This design was run with a modified .lib file in place of the original IHP SG13G2 PDK's. Gate delays, capacitances and power were changed (see the excerpt below), so these are not the results of the original IHP SG13G2. The PDK's .lef, .gds and wire RC files are unchanged.

File: src/rtl/codificador_teclas.sv
`default_nettype none
// ============================================================================
//  Module      : codificador_teclas
//  Description : Debounced priority encoder for a 12-key piano keyboard.
//                Synchronises the raw keys, picks the lowest pressed key,
//                waits for DEBOUNCE_CYCLES stable clocks, and then publishes
//                the note code (key index + 1, 0 = none) with a one-clock
//                nota_valida pulse. Release is debounced the same way.
//  Build macro : CODIFICADOR_TECLAS_SINCRONIZADOR_EN - when defined, a 2-flop
//                synchronizer sits in front of the encoder (latency N+3);
//                when undefined, keys feed the encoder directly (latency N+1).
//  Revision    : 1.0 - initial release
// ============================================================================
module codificador_teclas #(
    parameter int CLOCK_FREQ      = 50000000,
    parameter int DEBOUNCE_CYCLES = CLOCK_FREQ / 100
) (
    input  logic        clock,
    input  logic        reset,
    input  logic [11:0] teclas,
    output logic [3:0]  botoes_encoded,
    output logic        nota_valida,
    output logic [1:0]  db_estado
);

    // Counter only ever needs to reach N-1; keep at least one bit for N=1.
    localparam int c_cnt_w = (DEBOUNCE_CYCLES > 1) ? $clog2(DEBOUNCE_CYCLES) : 1;
    localparam logic [c_cnt_w-1:0] c_last = c_cnt_w'(DEBOUNCE_CYCLES - 1);
    localparam logic [c_cnt_w-1:0] c_one  = c_cnt_w'(1);

    typedef enum logic [1:0] {
        OCIOSO      = 2'd0,
        ESTABILIZA  = 2'd1,
        PRESSIONADO = 2'd2,
        SOLTA       = 2'd3
    } estado_t;

    estado_t              r_state, w_state_next;
    logic [c_cnt_w-1:0]   r_cnt, w_cnt_next;
    logic [3:0]           r_cand, w_cand_next;
    logic [3:0]           r_code, w_code_next;
    logic                 r_pulse, w_pulse_next;

    logic [11:0]          w_sync;
    logic [3:0]           w_prio;
    logic                 w_held;

`ifdef CODIFICADOR_TECLAS_SINCRONIZADOR_EN
    logic [11:0] r_meta;
    logic [11:0] r_sync;

    // Two-flop synchronizer for the asynchronous key lines.
    always_ff @(posedge clock) begin
        if (reset) begin
            r_meta <= 12'd0;
            r_sync <= 12'd0;
        end else begin
            r_meta <= teclas;
            r_sync <= r_meta;
        end
    end

    assign w_sync = r_sync;
`else
    assign w_sync = teclas;
`endif

    // Lowest pressed key wins; scanning downwards lets the lowest index overwrite.
    always_comb begin
        w_prio = 4'd0;
        for (int i = 11; i >= 0; i--) begin
            if (w_sync[i]) begin
                w_prio = 4'(i + 1);
            end
        end
    end

    // Current level of the key that was accepted as the candidate.
    always_comb begin
        w_held = 1'b0;
        for (int i = 0; i < 12; i++) begin
            if (r_cand == 4'(i + 1)) begin
                w_held = w_sync[i];
            end
        end
    end

    // Next-state and next-output logic of the debounce FSM.
    always_comb begin
        w_state_next = r_state;
        w_cnt_next   = r_cnt;
        w_cand_next  = r_cand;
        w_code_next  = r_code;
        w_pulse_next = 1'b0;
        case (r_state)
            OCIOSO: begin
                if (w_prio != 4'd0) begin
                    w_cand_next  = w_prio;
                    w_cnt_next   = '0;
                    w_state_next = ESTABILIZA;
                end
            end
            ESTABILIZA: begin
                if (w_prio != r_cand) begin
                    w_state_next = OCIOSO;
                end else if (r_cnt == c_last) begin
                    w_state_next = PRESSIONADO;
                    w_code_next  = r_cand;
                    w_pulse_next = 1'b1;
                end else begin
                    w_cnt_next = r_cnt + c_one;
                end
            end
            PRESSIONADO: begin
                // Other keys are deliberately ignored while the candidate is held.
                if (!w_held) begin
                    w_state_next = SOLTA;
                    w_cnt_next   = '0;
                end
            end
            SOLTA: begin
                // A bounce back to pressed re-arms the hold without a new pulse.
                if (w_held) begin
                    w_state_next = PRESSIONADO;
                    w_cnt_next   = '0;
                end else if (r_cnt == c_last) begin
                    w_state_next = OCIOSO;
                    w_code_next  = 4'd0;
                end else begin
                    w_cnt_next = r_cnt + c_one;
                end
            end
            default: begin
                w_state_next = OCIOSO;
            end
        endcase
    end

    // State, counter, candidate and output registers.
    always_ff @(posedge clock) begin
        if (reset) begin
            r_state <= OCIOSO;
            r_cnt   <= '0;
            r_cand  <= 4'd0;
            r_code  <= 4'd0;
            r_pulse <= 1'b0;
        end else begin
            r_state <= w_state_next;
            r_cnt   <= w_cnt_next;
            r_cand  <= w_cand_next;
            r_code  <= w_code_next;
            r_pulse <= w_pulse_next;
        end
    end

    assign botoes_encoded = r_code;
    assign nota_valida    = r_pulse;
    assign db_estado      = r_state;

endmodule
`default_nettype wire

File: config.mk
export PLATFORM = ihp-sg13g2
export DESIGN_NAME = codificador_teclas
export DESIGN_NICKNAME = d
export VERILOG_FILES = /design/src/rtl/codificador_teclas.sv
export SDC_FILE = /design/constraint.sdc
export NUM_CORES = 1
export LEC_CHECK = 0
export BUFFER_PORTS_ARGS = -buffer_cell sg13g2_buf_2
export CORE_UTILIZATION = 63
export CTS_BUF_LIST = sg13g2_buf_16
export DETAILED_ROUTE_END_ITERATION = 7
export LIB_FILES = /design/modified/sg13g2_stdcell_typ_1p20V_25C.lib
export PLACE_DENSITY = 0.91
export RECOVER_POWER = 25
export SETUP_SLACK_MARGIN = 0.1
export SYNTH_ARGS = -nofsm -noshare
export SYNTH_HDL_FRONTEND = slang
export SYNTH_SLANG_ARGS = --single-unit
File: constraint.sdc
create_clock -name clock -period 4.8 [get_ports clock]
set_clock_uncertainty 0.1 [all_clocks]
set_input_delay 0.96 -clock clock [delete_from_list [all_inputs] [get_ports clock]]
set_output_delay 0.96 -clock clock [all_outputs]
set_load 0.01 [all_outputs]
File: ihp-sg13g2_excerpts/config.mk
# Excerpt of ihp-sg13g2/config.mk
# A value set with ?= is a default, which the design's own settings replace.
export DONT_USE_CELLS += \
sg13g2_lgcp_1 \
sg13g2_sighold \
sg13g2_slgcp_1 \
sg13g2_dfrbp_2
export MIN_ROUTING_LAYER    ?= Metal2
export MAX_ROUTING_LAYER    ?= Metal5
File: ihp-sg13g2_excerpts/tech.lef
# Excerpt of ihp-sg13g2/lef/sg13g2_tech.lef
LAYER Metal2
  TYPE ROUTING ;
  DIRECTION VERTICAL ;
  PITCH 0.48 ;
  WIDTH 0.20 ;
END Metal2
LAYER Metal3
  TYPE ROUTING ;
  DIRECTION HORIZONTAL ;
  PITCH 0.42 ;
  WIDTH 0.20 ;
END Metal3
LAYER Metal4
  TYPE ROUTING ;
  DIRECTION VERTICAL ;
  PITCH 0.48 ;
  WIDTH 0.20 ;
END Metal4
LAYER Metal5
  TYPE ROUTING ;
  DIRECTION HORIZONTAL ;
  PITCH 0.42 ;
  WIDTH 0.20 ;
END Metal5
# Excerpt of ihp-sg13g2/lef/sg13g2_stdcell.lef
SITE CoreSite
  CLASS CORE ;
  SIZE 0.48 BY 3.78 ;
END CoreSite
File: ihp-sg13g2_excerpts/setRC.tcl
# Excerpt of ihp-sg13g2/setRC.tcl
# Resistance in kohm and capacitance in pF, per um of wire. Final timing uses extracted values instead.
set_layer_rc -layer Metal2 -resistance 2.53519E-03 -capacitance 1.69121E-04
set_layer_rc -layer Metal3 -resistance 1.54329E-03 -capacitance 1.82832E-04
set_layer_rc -layer Metal4 -resistance 6.31424E-04 -capacitance 1.66454E-04
set_layer_rc -layer Metal5 -resistance 6.84051E-04 -capacitance 8.57431E-05
set_wire_rc -signal -resistance 2.07259E-03 -capacitance 1.73072E-04
set_wire_rc -clock -resistance 2.48603E-03 -capacitance 1.44812E-04
File: ihp-sg13g2_excerpts/modified/cells.lib
/* modified .lib (not the original values) */
/* Excerpt of the modified library that the flow read. It holds, for a selection of cell families,
   the type with the most instances after synthesis of the first run. It also covers part of the
   worst setup path after synthesis of the first run. Some of that path's arcs have their delay
   table, with only the index points near the path's slews and loads. Where several tables fit an
   arc's edges, the slowest sets its delay; tables that set no delay on this path are left out.
   Further tables are examples, with their first few index points only. Other cells, attributes and
   tables are omitted. */
/* /design/modified/sg13g2_stdcell_typ_1p20V_25C.lib (modified) */
library (sg13g2_stdcell_typ_1p20V_25C) {
  delay_model : table_lookup;
  capacitive_load_unit (1,pf);
  leakage_power_unit : "1pW";
  time_unit : "1ns";
  voltage_unit : "1V";
  nom_voltage : 1.2;
  power_lut_template (POWER_7x7ds1) {
    variable_1 : input_transition_time;
    variable_2 : total_output_net_capacitance;
  }
  lu_table_template (TIMING_DELAY_7x7ds1) {
    variable_1 : input_net_transition;
    variable_2 : total_output_net_capacitance;
  }
  power_lut_template (passive_POWER_7x1ds1) {
    variable_1 : input_transition_time;
  }
  cell (sg13g2_a21o_1) {
    area : 12.7008;
    pin (X) {
      direction : "output";
      function : "((A1*A2)+B1)";
      max_capacitance : 0.3;
      timing () {
        related_pin : "A2";
        timing_sense : positive_unate;
        timing_type : combinational;
        when : "!B1";
        cell_rise (TIMING_DELAY_7x7ds1) {
          index_1 ("0.0966, 0.174, 0.3294");
          index_2 ("0.001, 0.0234");
          values ( \
            "0.156822, 0.251266", \
            "0.189087, 0.284988", \
            "0.237764, 0.336285" \
          );
        }
      }
    }
    pin (A1) {
      direction : "input";
      capacitance : 0.00274476;
    }
    pin (A2) {
      direction : "input";
      capacitance : 0.00283541;
    }
    pin (B1) {
      direction : "input";
      capacitance : 0.00265795;
    }
  }
  cell (sg13g2_a21oi_1) {
    area : 9.072;
    cell_leakage_power : 165.992;
    pin (Y) {
      direction : "output";
      function : "!((A1*A2)+B1)";
      max_capacitance : 0.3;
    }
    pin (A1) {
      direction : "input";
      capacitance : 0.00304406;
    }
    pin (A2) {
      direction : "input";
      capacitance : 0.00307998;
    }
    pin (B1) {
      direction : "input";
      capacitance : 0.00290707;
    }
  }
  cell (sg13g2_and2_1) {
    area : 9.072;
    cell_leakage_power : 337.145;
    pin (X) {
      direction : "output";
      function : "(A*B)";
      max_capacitance : 0.3;
    }
    pin (A) {
      direction : "input";
      capacitance : 0.00236458;
    }
    pin (B) {
      direction : "input";
      capacitance : 0.00235859;
    }
  }
  cell (sg13g2_and3_1) {
    area : 12.7008;
    pin (X) {
      direction : "output";
      function : "(A*B*C)";
      max_capacitance : 0.3;
      timing () {
        related_pin : "B";
        timing_sense : positive_unate;
        timing_type : combinational;
        cell_rise (TIMING_DELAY_7x7ds1) {
          index_1 ("0.0186, 0.0966");
          index_2 ("0.001, 0.0234");
          values ( \
            "0.16055, 0.282807", \
            "0.210245, 0.33367" \
          );
        }
      }
    }
    pin (A) {
      direction : "input";
      capacitance : 0.00235822;
    }
    pin (B) {
      direction : "input";
      capacitance : 0.0023384;
    }
    pin (C) {
      direction : "input";
      capacitance : 0.00234591;
    }
  }
  cell (sg13g2_buf_2) {
    area : 9.072;
    pin (X) {
      direction : "output";
      function : "A";
      max_capacitance : 0.6;
      timing () {
        related_pin : "A";
        timing_sense : positive_unate;
        timing_type : combinational;
        cell_rise (TIMING_DELAY_7x7ds1) {
          index_1 ("0.0186, 0.0966, 0.174");
          index_2 ("0.001, 0.0468, 0.078");
          values ( \
            "0.101484, 0.228426, 0.30764", \
            "0.16925, 0.298149, 0.377276", \
            "0.213097, 0.344676, 0.423926" \
          );
        }
      }
    }
    pin (A) {
      direction : "input";
      capacitance : 0.00238353;
    }
  }
  cell (sg13g2_buf_4) {
    area : 14.5152;
    cell_leakage_power : 600.49;
    pin (X) {
      direction : "output";
      function : "A";
      max_capacitance : 1.2;
    }
    pin (A) {
      direction : "input";
      capacitance : 0.00336896;
    }
  }
  cell (sg13g2_dfrbpq_1) {
    area : 48.9888;
    cell_leakage_power : 837.246;
    pin (Q) {
      direction : "output";
      function : "IQ";
      max_capacitance : 0.3;
      timing () {
        related_pin : "CLK";
        timing_sense : non_unate;
        timing_type : rising_edge;
        cell_rise (TIMING_DELAY_7x7ds1) {
          index_1 ("0.0186, 0.0966, 0.174");
          index_2 ("0.001, 0.0234, 0.039");
          values ( \
            "0.218837, 0.310178, 0.370821", \
            "0.271436, 0.363583, 0.424388", \
            "0.307373, 0.39935, 0.460139" \
          );
        }
      }
    }
    pin (CLK) {
      direction : "input";
      capacitance : 0.00282507;
      internal_power () {
        rise_power (passive_POWER_7x1ds1) {
          index_1 ("0.0186, 0.0966");
          values ( \
            "0.00894791, 0.00863501" \
          );
        }
      }
    }
    pin (D) {
      direction : "input";
      capacitance : 0.00144801;
    }
    pin (RESET_B) {
      direction : "input";
      capacitance : 0.00518839;
    }
    ff (IQ,IQN) {
      clear : "RESET_B'";
      clocked_on : "CLK";
      next_state : "D";
    }
  }
  cell (sg13g2_inv_1) {
    area : 5.4432;
    cell_leakage_power : 163.808;
    pin (Y) {
      direction : "output";
      function : "!(A)";
      max_capacitance : 0.3;
      timing () {
        related_pin : "A";
        timing_sense : negative_unate;
        timing_type : combinational;
        cell_rise (TIMING_DELAY_7x7ds1) {
          index_1 ("0.0186, 0.0966");
          index_2 ("0.001, 0.0234");
          values ( \
            "0.0370165, 0.152814", \
            "0.0717001, 0.229282" \
          );
        }
      }
    }
    pin (A) {
      direction : "input";
      capacitance : 0.00237998;
    }
  }
  cell (sg13g2_mux2_1) {
    area : 18.144;
    cell_leakage_power : 628.164;
    pin (X) {
      direction : "output";
      function : "(!S*A0)+(S*A1)";
      max_capacitance : 0.3;
      timing () {
        related_pin : "S";
        timing_sense : negative_unate;
        timing_type : combinational;
        when : "(A0 * !A1)";
        cell_fall (TIMING_DELAY_7x7ds1) {
          index_1 ("0.0186, 0.0966");
          index_2 ("0.001, 0.0234");
          values ( \
            "0.237018, 0.35001", \
            "0.294106, 0.406975" \
          );
        }
      }
    }
    pin (A0) {
      direction : "input";
      capacitance : 0.00278055;
    }
    pin (A1) {
      direction : "input";
      capacitance : 0.00288461;
    }
    pin (S) {
      direction : "input";
      capacitance : 0.00505031;
    }
  }
  cell (sg13g2_nand4_1) {
    area : 10.8864;
    cell_leakage_power : 119.043;
    pin (Y) {
      direction : "output";
      function : "!(A*B*C*D)";
      max_capacitance : 0.3;
      timing () {
        related_pin : "A";
        timing_sense : negative_unate;
        timing_type : combinational;
        cell_rise (TIMING_DELAY_7x7ds1) {
          index_1 ("0.0186, 0.0966");
          index_2 ("0.001, 0.0234, 0.039");
          values ( \
            "0.0362484, 0.120701, 0.178205", \
            "0.0698586, 0.178217, 0.237458" \
          );
        }
      }
      internal_power () {
        related_pin : "D";
        rise_power (POWER_7x7ds1) {
          index_1 ("0.0186, 0.0966, 0.174");
          index_2 ("0.001, 0.0234");
          values ( \
            "0.00242616, 0.00238719", \
            "0.00221598, 0.00230071", \
            "0.0022395, 0.00224285" \
          );
        }
      }
    }
    pin (A) {
      direction : "input";
      capacitance : 0.00287103;
    }
    pin (B) {
      direction : "input";
      capacitance : 0.00301034;
    }
    pin (C) {
      direction : "input";
      capacitance : 0.00302907;
    }
    pin (D) {
      direction : "input";
      capacitance : 0.00299934;
    }
  }
  cell (sg13g2_nor2_1) {
    area : 7.2576;
    cell_leakage_power : 133.507;
    pin (Y) {
      direction : "output";
      function : "!(A+B)";
      max_capacitance : 0.3;
    }
    pin (A) {
      direction : "input";
      capacitance : 0.00349678;
    }
    pin (B) {
      direction : "input";
      capacitance : 0.00335692;
    }
  }
  cell (sg13g2_nor4_2) {
    area : 21.7728;
    pin (Y) {
      direction : "output";
      function : "!(A+B+C+D)";
      max_capacitance : 0.6;
      timing () {
        related_pin : "A";
        timing_sense : negative_unate;
        timing_type : combinational;
        cell_rise (TIMING_DELAY_7x7ds1) {
          index_1 ("0.0186, 0.0966");
          index_2 ("0.001, 0.0468");
          values ( \
            "0.146789, 0.50967", \
            "0.180391, 0.543998" \
          );
        }
      }
    }
    pin (A) {
      direction : "input";
      capacitance : 0.00662271;
    }
    pin (B) {
      direction : "input";
      capacitance : 0.00657473;
    }
    pin (C) {
      direction : "input";
      capacitance : 0.00652287;
    }
    pin (D) {
      direction : "input";
      capacitance : 0.00636407;
    }
  }
  cell (sg13g2_o21ai_1) {
    area : 9.072;
    cell_leakage_power : 271.01;
    pin (Y) {
      direction : "output";
      function : "!((A1+A2)*B1)";
      max_capacitance : 0.3;
      timing () {
        related_pin : "A1";
        timing_sense : negative_unate;
        timing_type : combinational;
        cell_rise (TIMING_DELAY_7x7ds1) {
          index_1 ("0.0186, 0.0966, 0.174");
          index_2 ("0.001, 0.0234");
          values ( \
            "0.114967, 0.384638", \
            "0.163999, 0.440375", \
            "0.19588, 0.488076" \
          );
        }
      }
      internal_power () {
        related_pin : "B1";
        rise_power (POWER_7x7ds1) {
          index_1 ("0.0186, 0.0966");
          index_2 ("0.001, 0.0234");
          values ( \
            "0.00113925, 0.00148473", \
            "0.00103608, 0.00132595" \
          );
        }
      }
    }
    pin (A1) {
      direction : "input";
      capacitance : 0.00377614;
    }
    pin (A2) {
      direction : "input";
      capacitance : 0.00374147;
    }
    pin (B1) {
      direction : "input";
      capacitance : 0.00359479;
    }
  }
  cell (sg13g2_or2_1) {
    area : 9.072;
    cell_leakage_power : 172.343;
    pin (X) {
      direction : "output";
      function : "(A+B)";
      max_capacitance : 0.3;
      timing () {
        related_pin : "A";
        timing_sense : positive_unate;
        timing_type : combinational;
        cell_rise (TIMING_DELAY_7x7ds1) {
          index_1 ("0.0186, 0.0966");
          index_2 ("0.001, 0.0234, 0.039");
          values ( \
            "0.071022, 0.15415, 0.208875", \
            "0.117848, 0.201635, 0.256428" \
          );
        }
      }
    }
    pin (A) {
      direction : "input";
      capacitance : 0.00241938;
    }
    pin (B) {
      direction : "input";
      capacitance : 0.00225118;
    }
  }
  cell (sg13g2_tiehi) {
    area : 7.2576;
    cell_leakage_power : 138.197;
    pin (L_HI) {
      direction : "output";
      function : "1";
    }
  }
  cell (sg13g2_xnor2_1) {
    area : 14.5152;
    cell_leakage_power : 403.168;
    pin (Y) {
      direction : "output";
      function : "!(A^B)";
      max_capacitance : 0.3;
      timing () {
        related_pin : "A";
        timing_sense : non_unate;
        timing_type : combinational;
        cell_rise (TIMING_DELAY_7x7ds1) {
          index_1 ("0.0186, 0.0966");
          index_2 ("0.001, 0.0234");
          values ( \
            "0.0902975, 0.309449", \
            "0.136017, 0.362848" \
          );
        }
      }
    }
    pin (A) {
      direction : "input";
      capacitance : 0.00539692;
    }
    pin (B) {
      direction : "input";
      capacitance : 0.00488478;
    }
  }
}
(results with the modified .lib)
# ---- Word-level counts from Yosys, hierarchy flattened
# Index checks and enable logic that the tools add are counted.
# Widths: inputs -> output; s select.
dict set report classes {
  addsub 1
  n_eq_ne 25
  n_mux 43
  bitwise 1
  n_reduce_logical 8
}
# operator n
set op_table {}
lappend op_table {{$mux 19} 5}
lappend op_table {{$pmux 19 s4} 1}
lappend op_table {{$mux 4} 16}
lappend op_table {{$eq 4x4->1 const B} 5}
lappend op_table {{$add 19x1->19 const B} 1}
lappend op_table {{$eq 19x19->1 const B} 1}
lappend op_table {{$eq 4x3->1 const B} 4}
lappend op_table {{$mux 1} 13}
lappend op_table {{$mux 2} 6}
lappend op_table {{$ne 2x2->1 const B} 6}
lappend op_table {{$eq 4x2->1 const B} 2}
lappend op_table {{$pmux 2 s4} 1}
lappend op_table {{$pmux 4 s2} 1}
lappend op_table {{$ne 3x3->1 const B} 2}
lappend op_table {{$reduce_and 5->1} 1}
lappend op_table {{$eq 2x2->1 const B} 2}
lappend op_table {{$eq 4x1->1 const B} 1}
lappend op_table {{$ne 4x4->1} 1}
lappend op_table {{$reduce_and 4->1} 1}
lappend op_table {{$reduce_bool 4->1} 1}
lappend op_table {{$reduce_and 3->1} 1}
lappend op_table {{$reduce_or 3->1} 1}
lappend op_table {{$eq 2x1->1 const B} 1}
lappend op_table {{$logic_not 2->1} 1}
lappend op_table {{3 further kinds} 3}
dict set report word_totals {
  register_bits 30
  inputBits 14
  out_inout_bits 7
  wordCells 83
}

# ---- Longest topological paths before layout
# Gate-level depths: netlist of the first run.
dict set report logic_depth {
  depth_word 15
  depth_mapped 10
  ltp_nobuf 7
}

# ---- Worst setup path before layout of the first run
# OpenSTA, ideal clock, no wires.
dict set report synth_timing {
  kind {input-to-reg}
  start {input port teclas[7]}
  end {register r_code[0] (netlist: botoes_encoded[0])}
  arrival_ps 2844
  t_required_ps 4517
  path_slack_ps 1673
  cell_stages 9
  path_cell_list {nor4_2 > and4_1 > a221oi_1 > a22oi_1 > a21o_1 > buf_2 > and3_1 > buf_8 > mux2_1}
}
dict set report synth_via {
  elab_chain_cells 11
  word_cells_on_any_way 17
}
# item line
set synth_rtl {}
lappend synth_rtl {{start, declared} 20} ;# input logic [11:0] teclas,
lappend synth_rtl {{$mux 4 (8 in series)} 72} ;# if (w_sync[i]) begin
lappend synth_rtl {{$ne 4x4->1} 104} ;# if (w_prio != r_cand) begin
lappend synth_rtl {{$ne 2x2->1 (no source line)} -}
lappend synth_rtl {{$reduce_and 5->1 (no source line) (*)} -}
lappend synth_rtl {{end signal, assigned} 151} ;# r_code <= w_code_next;
lappend synth_rtl {{end, declared} 41} ;# logic [3:0] r_code, w_code_next;
# Every way passes the cells marked *; elsewhere a longest branch is shown, timed or not.
# A chain may end at the register's enable or synchronous reset.

# ---- Worst setup path in the final report of the first run
dict set report layout_timing {
  start {input port teclas[7]}
  end {register r_cnt[0]}
}
dict set report layout_via {
  elab_chain_cells 11
  word_cells_on_any_way 21
}
# item line
set layout_rtl {}
lappend layout_rtl {{$mux 4 (8 in series)} 72}
lappend layout_rtl {{$ne 4x4->1 / $reduce_bool 4->1 (equally long branches)} {104, 97}}
lappend layout_rtl {{$ne 2x2->1 (no source line)} -}
lappend layout_rtl {{$reduce_and 3->1 (no source line)} -}
lappend layout_rtl {{end signal, assigned} 149} ;# r_cnt <= w_cnt_next;
lappend layout_rtl {{end, declared} 39} ;# logic [c_cnt_w-1:0] r_cnt, w_cnt_next;
# Several ways; a longest one is shown, not always the timed one.

# ---- Cells and area after synthesis of the first run, for the excerpt's cell types
# lib_cell n total_area_um2
set synth_cell_usage {}
lappend synth_cell_usage {dfrbpq_1 30 1469.7}
lappend synth_cell_usage {nand4_1 25 272.2}
lappend synth_cell_usage {inv_1 24 130.6}
lappend synth_cell_usage {nor2_1 22 159.7}
lappend synth_cell_usage {o21ai_1 20 181.4}
lappend synth_cell_usage {a21oi_1 14 127.0}
lappend synth_cell_usage {mux2_1 10 181.4}
lappend synth_cell_usage {and2_1 7 63.5}
lappend synth_cell_usage {and3_1 6 76.2}
lappend synth_cell_usage {buf_4 5 72.6}
lappend synth_cell_usage {or2_1 5 45.4}
lappend synth_cell_usage {buf_2 3 27.2}
lappend synth_cell_usage {nor4_2 2 43.5}
lappend synth_cell_usage {a21o_1 2 25.4}
lappend synth_cell_usage {xnor2_1 1 14.5}
lappend synth_cell_usage {tiehi 1 7.3}
lappend synth_cell_usage {{other types (20)} 118 1382.5}
lappend synth_cell_usage {{all cells} 295 4280.1}

# ---- Slew, load and delay along the worst setup path after synthesis of the first run
# OpenSTA, ideal clock, no wires.
dict set report synth_launch {
  kind {input-to-reg}
  input_arrival_ns 0.9600
}
# lib_cell arc edge_in_out input_slew_ns load_cap_pF cell_delay_ns
set synth_path_arcs {}
lappend synth_path_arcs {nor4_2 {A to Y} {fall to rise} 0.0000 0.0137 0.2396}
lappend synth_path_arcs {and4_1 {D to X} {rise to rise} 0.2306 0.0030 0.3356}
lappend synth_path_arcs {a221oi_1 {A1 to Y} {rise to fall} 0.0662 0.0062 0.1295}
lappend synth_path_arcs {a22oi_1 {A1 to Y} {fall to rise} 0.1182 0.0060 0.1570}
lappend synth_path_arcs {a21o_1 {A2 to X} {rise to rise} 0.1386 0.0024 0.1804}
lappend synth_path_arcs {buf_2 {A to X} {rise to rise} 0.0436 0.0162 0.1656}
lappend synth_path_arcs {and3_1 {B to X} {rise to rise} 0.0822 0.0079 0.2392}
lappend synth_path_arcs {buf_8 {A to X} {rise to rise} 0.0885 0.0204 0.1764}
lappend synth_path_arcs {mux2_1 {S to X} {rise to fall} 0.0487 0.0015 0.2614}
dict set report synth_path_end {
  arrival_ns 2.8445
  t_required_ns 4.5173
  path_slack_ns 1.6728
}

(results with the modified .lib)
==> qor.yml, run 1 <==
finalPower_mw: 0.654
overflow: 0
ant_nets: 0
vias: 2384
path_clk_slew_ns: 0.04
muxShareOfSynthArea_pct: 5.13
finalSetupTns_ns: 0
first_pass_iters: 4
avgSynthCellArea_um2: 14.5
rsz0062_at_grt: "false"
finalNetCount: 368
grt_max_degree: 9
worstPathCellList: "buf_1 > nor4_1 > and3_1 > o21ai_1 > or2_1 > a221oi_1 > buf_1 > o21ai_1 > a21oi_1"
status: "completed"
layout_common_cells: "dfrbpq_1, tiehi, inv_1"
grt_pass1_wl_um: 13400
vias_per_cell: 6.73
ctsHoldBuffers: 0
postCtsResizedCells: 0
instances_no_fill: 354
synth_xor_area_share_pct: 0.339
rows: 21
cts_buffers: 9
drv_fanout: 0
cp_slowest_cell: "a221oi_1"
synthFlopType: "dfrbpq_1"
slew_violations: 0
startpoint_type: "input pin"
netlist_instances: 295
root_buffer: "buf_16"
drive_gt1_share_pct: 8.19
maxSlewHeadroom_pct: 71.2
die_width_um: 117
die_area_um2: 13800
crit_type: "in -> reg"
yosys.area_share.simple_pct: 35.6
n_antenna_cell: 0
drc: 0
tritoncts: "done"
netlist.top_cell.by_area: "dfrbpq_1"
hold_viol_final: 0
crit_family: "compound AO/OA/AOI/OAI gates"
initial_core_util_pct: 65.7
gp_congestion: 0.502
tap_cells: 0
area_growth_pct: 13.0
clock_sinks: 30
drv_cap: 0
fmax_ghz: 0.257
synth_cell_types: 36
clkLatencyLatePin_ns: 0.31
critPathCaptureType: "register"
antenna_found_initial: 0
dpl.hpwl_um: 5900
powerDensity_nw_per_um2: 135
critical_path_arrival_ns: 3.91
worst_pin_slew_ns: 0.721
hp-class: "reg -> reg"
setup_viol: 0
ir_drop_mv: 0.712
drt_iter0_markers: 187
cp_slowest_stage_delay_ns: 0.64
place_area_um2: 4440
critPathBufInv: 2
io_pins: 21
grt_use_total_pct: 8.47
design_area_um2: 4840
synth_compound_area_share_pct: 13.0
yosysTopAreaCellShare_pct: 34.3
ys_seq_elements: 30
yosysSeqAreaShare_pct: 34.3
grt_pass1_vias: 2256
synth_comb_area_leader: "simple AND/OR/NAND/NOR gates"
cts_setup_buffers: 0
port_buffers: 20
yosys-top-cells-area: "dfrbpq_1, nand4_1, nand3_1"
cp_data_required_time_ns: 4.83
htreeDepth: 3
cts_buffer_depth: 2
core-area_um2: 6520
period_minus_slack_ns: 3.89
path_max_fanout: 7
period_share_pct: 81.0
netlist_area_um2: 4280
leakagePower_nw: 275
drt_wl_total_um: 8000
wl_per_cell_um: 22.6
dp_cells: 343
yosys_warnings: 1
die_y_um: 117
-- worst register-to-register path, stage by stage, from the launching register on --
cell      delay [ns]
dfrbpq_1        0.34
buf_1           0.36
mux2_1          0.38
mux2_1          0.22
a221oi_1        0.35
nor3_2          0.19
nor2_2          0.11
buf_1           0.31
buf_1           0.39
nand4_1         0.21
a221oi_1        0.26
-- metal layers --
metal / track usage (%) / up-vias / routed length (µm)
Metal5: 0 / - / 0
Metal3: 12.0 / 111 / 3370
Metal2: 22.8 / 1082 / 4060
Metal1: - / 1191 / -
Metal4: 0.586 / 0 / 559
-- state kept, by name, indices dropped and copies added (netlist names) --
register,cells
r_cnt,19
botoes_encoded,4
db_estado,2
nota_valida,1
r_cand,4
-- stage by stage --
step | util, % | hold slack (ns) | setup slack (ns)
6_report | 74.2 | 0.361 | 0.914
5_1_grt | 74.2 | 0.386 | 0.633
4_1_cts | 74.6 | 0.371 | 1.19
3_5_place_dp | 68.2 | 0.356 | 0.901
3_3_place_gp | 68.2 | 0.325 | 0.966
2_1_floorplan | - | 0.307 | 1.67
-- path summary, 6_finish.rpt --
check / cells after the start / from / slack (ns) / to
worst min-delay path: 2 / r_cand[0] / 0.36 / r_cand[0]
worst min register to register: 2 / r_cand[0] / 0.36 / r_cand[0]
worst max register to register: 10 / r_cand[1] / 1.35 / r_cnt[4]
worst max-delay path: 9 / teclas[7] / 0.91 / r_cnt[0]
-- kinds of logic after synthesis --
family	count (synthesis)
AO/OA/AOI/OAI	52
XOR/XNOR	1
buffers and inverters	43
flip-flops	30
multiplexers	11
other	1
AND/OR/NAND/NOR	157
-- where the power goes --
part / internal (mW) / switching, mW
combinational: 0.0170 / 0.0446
sequential: 0.276 / 0.00279
clock: 0.225 / 0.0878
total: 0.518 / 0.135
-- synth_stat cells (6+ instances only) --
cell type,count
inv_1,24
nand3_1,23
nor4_1,8
and2_1,7
dfrbpq_1,30
a21oi_1,14
nand2_1,12
o21ai_1,20
mux2_1,10
nand4_1,25
nor2_1,22
and3_1,6
a221oi_1,13
nor2b_1,15
nor3_1,16
-- area by class of cell --
type,instances,area [µm²]
clock inverter,2,10.9
clock buffer,9,408
tie,30,218
inverter,25,138
multi-input combinational,221,2300
timing repair buffer,37,290
sequential,30,1470
fill,307,1680
Power figures use the tool's default switching activity.
==> run 2: changes to the inputs <==
CORE_UTILIZATION = 55   (was 63)
PLACE_DENSITY = 0.85   (was 0.91)
clock period = 3.17 ns   (was 4.8 ns; I/O delays follow)
(results with the modified .lib)
==> qor.yml, run 2 (synthesis results as in run 1) <==
design_area_um2: 4990  # +3.1%
ctsHoldBuffers: 0  # unchanged
largest_reg_flops: 19  # unchanged
rows: 22  # +4.8%
port_buffers: 20  # unchanged
tap_cells: 0  # unchanged
place_area_um2: 4580  # +3.1%
maxSlewHeadroom_pct: 84.2  # +13 points
period_share_pct: 91.1
powerDensity_nw_per_um2: 201  # +49%
fmax_ghz: 0.346
cts_setup_buffers: 0  # unchanged
grt_use_total_pct: 7.66  # -0.81 points
finalSetupTns_ns: 0  # unchanged
drv_cap: 0  # unchanged
leakagePower_nw: 379  # +38%
n_antenna_cell: 0  # unchanged
vias: 2390  # +0.25%
cts_buffer_depth: 2  # unchanged
postCtsResizedCells: 0  # unchanged
multiInputGateArea_um2: 2310  # +0.47%
drt_wl_total_um: 8150  # +1.9%
p_switching_mw: 0.208  # +54%
critPathCaptureType: "register"
drv_fanout: 0  # unchanged
p_int_mw: 0.796  # +54%
power_frac_clock_pct: 47.2  # -0.7 points
grt_max_degree: 9  # unchanged
drt_iter0_markers: 180  # -3.7%
register_area_um2: 1470  # unchanged
critical_path_arrival_ns: 2.88  # -1.03 ns
area_growth_pct: 16.5
period_minus_slack_ns: 2.89
finalNetCount: 378  # +2.7%
fillers: 346  # +13%
status: "completed"
hold_ws_ns: 0.338  # -0.0231 ns
setup_viol: 0  # unchanged
ant_nets: 0  # unchanged
die_width_um: 123  # +4.9%
cts_buffers: 9  # unchanged
clkLatencyLatePin_ns: 0.32  # about the same
p_sw_share_pct: 20.7  # +0.031 points
gp_congestion: 0.486  # -3.2%
clock_sinks: 30  # unchanged
crit_cells: 9  # unchanged
io_pins: 21  # unchanged
worst_pin_slew_ns: 0.396  # -0.325 ns
grt_pass1_wl_um: 13600  # +1.0%
startpoint_type: "input pin"
dpl.hpwl_um: 6230  # +5.5%
antenna_found_initial: 0  # unchanged
hold_depth: 2  # unchanged
rsz0062_at_grt: "false"
top_register: "r_cnt"
cp_common_cell: "a221oi_1"
slew_violations: 0  # unchanged
crit_family: "compound AO/OA/AOI/OAI gates"
hp-class: "reg -> reg"
root_buffer: "buf_16"
critPathBufInv: 2  # unchanged
worstPathCellList: "buf_1 > nor4_1 > o21ai_1 > and2_1 > or2_1 > a221oi_1 > buf_8 > nor2_2 > a221oi_1"
die_y_um: 123  # +4.9%
core-area_um2: 7300  # +12%
cp_data_required_time_ns: 3.16  # -1.67 ns
initial_core_util_pct: 58.6  # -7.1 points
rr_worst_depth: 9  # -1
drive_gt1_share_pct: 11.8  # +3.6 points
power_frac_comb_pct: 10.7  # +1.3 points
layout_common_cells: "dfrbpq_1, tiehi, inv_1"
wl_per_cell_um: 22.4  # -0.94%
path_max_fanout: 7  # unchanged
die_area_um2: 15200  # +10%
grt_pass1_vias: 2313  # +2.5%
cp_slowest_stage_delay_ns: 0.39  # -0.25 ns
crit_type: "in -> reg"
ir_drop_mv: 2.91  # +310%
drc: 0  # unchanged
overflow: 0  # unchanged
vias_per_cell: 6.57  # -2.5%
path_clk_slew_ns: 0.04  # about the same
p_seq_share_pct: 42.1  # -0.6 points
hold_viol_final: 0  # unchanged
first_pass_iters: 4  # unchanged
htreeDepth: 3  # unchanged
cp_slowest_cell: "a221oi_1"
tritoncts: "done"
-- run 2: stage by stage --
stage               setup WS [ns]  power (mW)  util [%]  std cells
floorplan                   0.369       0.505         -        324
global placement            0.154       0.530      62.7        353
detailed placement         0.0707       0.532      62.7        353
CTS                         0.360        1.01      68.4        364
global route               0.0738        1.04      68.3        364
finish                      0.282        1.00      68.3        364
-- run 2: cell type report --
| cell class | instances | share of cell area [%] |
|---|---|---|
| clock buffers | 9 | 8.18 |
| clock inverters | 2 | 0.218 |
| inverters | 25 | 2.76 |
| multi-input cells | 221 | 46.4 |
| flip-flops and latches | 30 | 29.5 |
| tie cells | 30 | 4.37 |
| repair buffers | 47 | 8.62 |
-- run 2: worst min-delay path: stages, from the launching register on --
cell	delay [ns]
dfrbpq_1	0.25
a21oi_1	0.09
nor2_1	0.05
-- run 2: metal layers --
metal   GRT usage (%)  wire, µm  vias up
Metal1              -         -     1214
Metal2           19.7      4110     1093
Metal3           11.8      3640       83
Metal4         0.0611       400        0
Metal5              0         0        -
-- run 2: power by group through the flow --
stage | clock, mW | sequential (mW) | combinational [mW]
floorplan | 0 | 0.427 | 0.0783
global placement | 0 | 0.428 | 0.102
detailed placement | 0 | 0.428 | 0.104
CTS | 0.481 | 0.423 | 0.105
global route | 0.497 | 0.423 | 0.119
finish | 0.474 | 0.423 | 0.108
-- run 2: path summary, 6_finish.rpt --
check / from / endpoint / slack [ns]
min reg2reg: r_cand[0] / r_cand[0] / 0.34
max reg2reg: r_cand[1] / r_cnt[18] / 0.34
max: teclas[5] / r_cnt[13] / 0.28
min: r_cand[0] / r_cand[0] / 0.34
==> run 3: changes to the inputs <==
CORE_UTILIZATION = 53   (was 55)
PLACE_DENSITY = 0.83   (was 0.85)
(results with the modified .lib)
==> qor.yml, run 3 (synthesis results as in run 1) <==
status: "completed"
largest_reg_flops: 19  # unchanged
vias_per_cell: 6.32  # -3.8%
leakagePower_nw: 439  # +16%
layout_common_cells: "dfrbpq_1, tiehi, buf_1"
rsz0062_at_grt: "true"
drive_gt1_share_pct: 10.7  # -1.1 points
startpoint_type: "input pin"
core-area_um2: 7760  # +6.3%
fmax_ghz: 0.349  # +0.65%
dr_wl_metal3_um: 3330  # -8.5%
wl_per_cell_um: 21.4  # -4.4%
hp-class: "reg -> reg"
cp_slowest_stage_delay_ns: 0.34  # -0.05 ns
powerDensity_nw_per_um2: 202  # +0.23%
root_buffer: "buf_16"
crit_type: "in -> reg"
critPathBufInv: 2  # unchanged
grt_use_total_pct: 7.16  # -0.49 points
die_width_um: 125  # +1.3%
hold_viol_final: 0  # unchanged
antenna_found_initial: 0  # unchanged
clkLatencyLatePin_ns: 0.31  # about the same
io_pins: 21  # unchanged
drv_cap: 0  # unchanged
htreeDepth: 3  # unchanged
setup_viol: 0  # unchanged
ctsHoldBuffers: 0  # unchanged
path_max_fanout: 7  # unchanged
worst_slack_ns: 0.301  # +0.0186 ns
slew_violations: 0  # unchanged
top_register: "r_cnt"
cp_data_required_time_ns: 3.18  # +0.02 ns
grt_pass1_vias: 2220  # -4.0%
drc: 0  # unchanged
grt_pass1_wl_um: 12800  # -5.7%
finalPower_mw: 1.00  # about the same
cts_buffer_depth: 2  # unchanged
finalSetupTns_ns: 0  # unchanged
dp_slack_ns: 0.0315  # -0.0392 ns
period_share_pct: 90.5  # -0.59 points
period_minus_slack_ns: 2.87  # -0.0186 ns
ir_drop_mv: 1.75  # -40%
clock_sinks: 30  # unchanged
crit_cells: 9  # unchanged
ant_nets: 0  # unchanged
cp_slowest_cell: "and3_1"
finalNetCount: 378  # unchanged
drt-metal2-wl_um: 4240  # +3.1%
grt_max_degree: 9  # unchanged
crit_family: "compound AO/OA/AOI/OAI gates"
metal4WireLength_um: 222  # -45%
worstPathCellList: "buf_2 > nor4_2 > and3_1 > o21ai_1 > a221oi_1 > a221oi_1 > buf_2 > o21ai_1 > a21oi_1"
rows: 23  # +4.5%
first_pass_iters: 4  # unchanged
multiInputGateArea_um2: 2320  # +0.31%
drt_wl_total_um: 7790  # -4.4%
drv_fanout: 0  # unchanged
fillers: 411  # +19%
worst_pin_slew_ns: 0.397  # +0.00116 ns
dpl.hpwl_um: 5820  # -6.6%
area_growth_pct: 16.2
overflow: 0  # unchanged
drt_iter0_markers: 150  # -17%
tap_cells: 0  # unchanged
die_area_um2: 15600  # +2.7%
top_layer: "Metal4"
critical_path_arrival_ns: 2.87  # about the same
hold_depth: 2  # unchanged
n_antenna_cell: 0  # unchanged
vias: 2299  # -3.8%
initial_core_util_pct: 55.1  # -3.5 points
gp_congestion: 0.496  # +2.1%
critPathCaptureType: "register"
maxSlewHeadroom_pct: 84.2  # about the same
die_y_um: 125  # +1.3%
tritoncts: "done"
cts_buffers: 9  # unchanged
rr_worst_depth: 8  # -1
path_clk_slew_ns: 0.04  # about the same
port_buffers: 20  # unchanged
register_area_um2: 1470  # unchanged
==> run 3: cell count changes in the layout (fill, tap and decap cells not counted) <==
cell / before / now
buf_1: 22 / 27
buf_2: 22 / 18
buf_8: 3 / 2
nor3_1: 16 / 15
nor3_2: 1 / 2
==> run 3: where the power goes <==
part | internal (mW) | switching, mW
clock network | 0.341 | 0.136
logic | 0.0343 | 0.0687
registers | 0.418 | 0.00512
total | 0.793 | 0.210
==> run 3: layer usage <==
metal / global-route usage, % / vias up
Metal5: 0 / -
Metal4: 0 / 0
Metal3: 10.7 / 63
Metal2: 19.0 / 1025
Metal1: - / 1211
==> run 3: worst paths after layout <==
check,startpoint,slack [ns],end
worst max-delay path,teclas[7],0.30,r_cnt[5]
worst min-delay path,r_cand[0],0.36,r_cand[0]
worst max register to register,r_cand[1],0.37,r_cnt[17]
worst min register to register,r_cand[0],0.36,r_cand[0]
==> run 3: cell type report <==
cell class	count	area share, %
Timing Repair Buffer	47	8.18
Clock inverter	2	0.219
Multi-Input combinational cell	221	46.7
Sequential cell	30	29.6
Tie cell	30	4.38
Clock buffer	9	8.21
Inverter	25	2.77
==> run 3: what timing repair did <==
action                                  CTS  global route
resized for setup                         0             2
endpoints found under the hold margin     0             0
setup buffers                             0             0
endpoints found under the setup margin    0             2
==> run 3: metrics by stage <==
stage                     area, µm²  hold WS [ns]  std cells  util [%]
after global placement         4560         0.332        353      58.7
final                          4970         0.364        364      64.0
after CTS                      4980         0.372        364      64.1
after global routing           4970         0.402        364      64.0
after detailed placement       4560         0.359        353      58.7
after floorplan                4490         0.307        324         -
==> run 3: worst reg2reg max path: stages, from the launching register on <==
cell	delay, ns
dfrbpq_1	0.42
mux2_1	0.38
mux2_1	0.21
a221oi_1	0.33
nor3_2	0.12
nor2_2	0.21
buf_1	0.37
nand4_1	0.21
a221oi_1	0.24
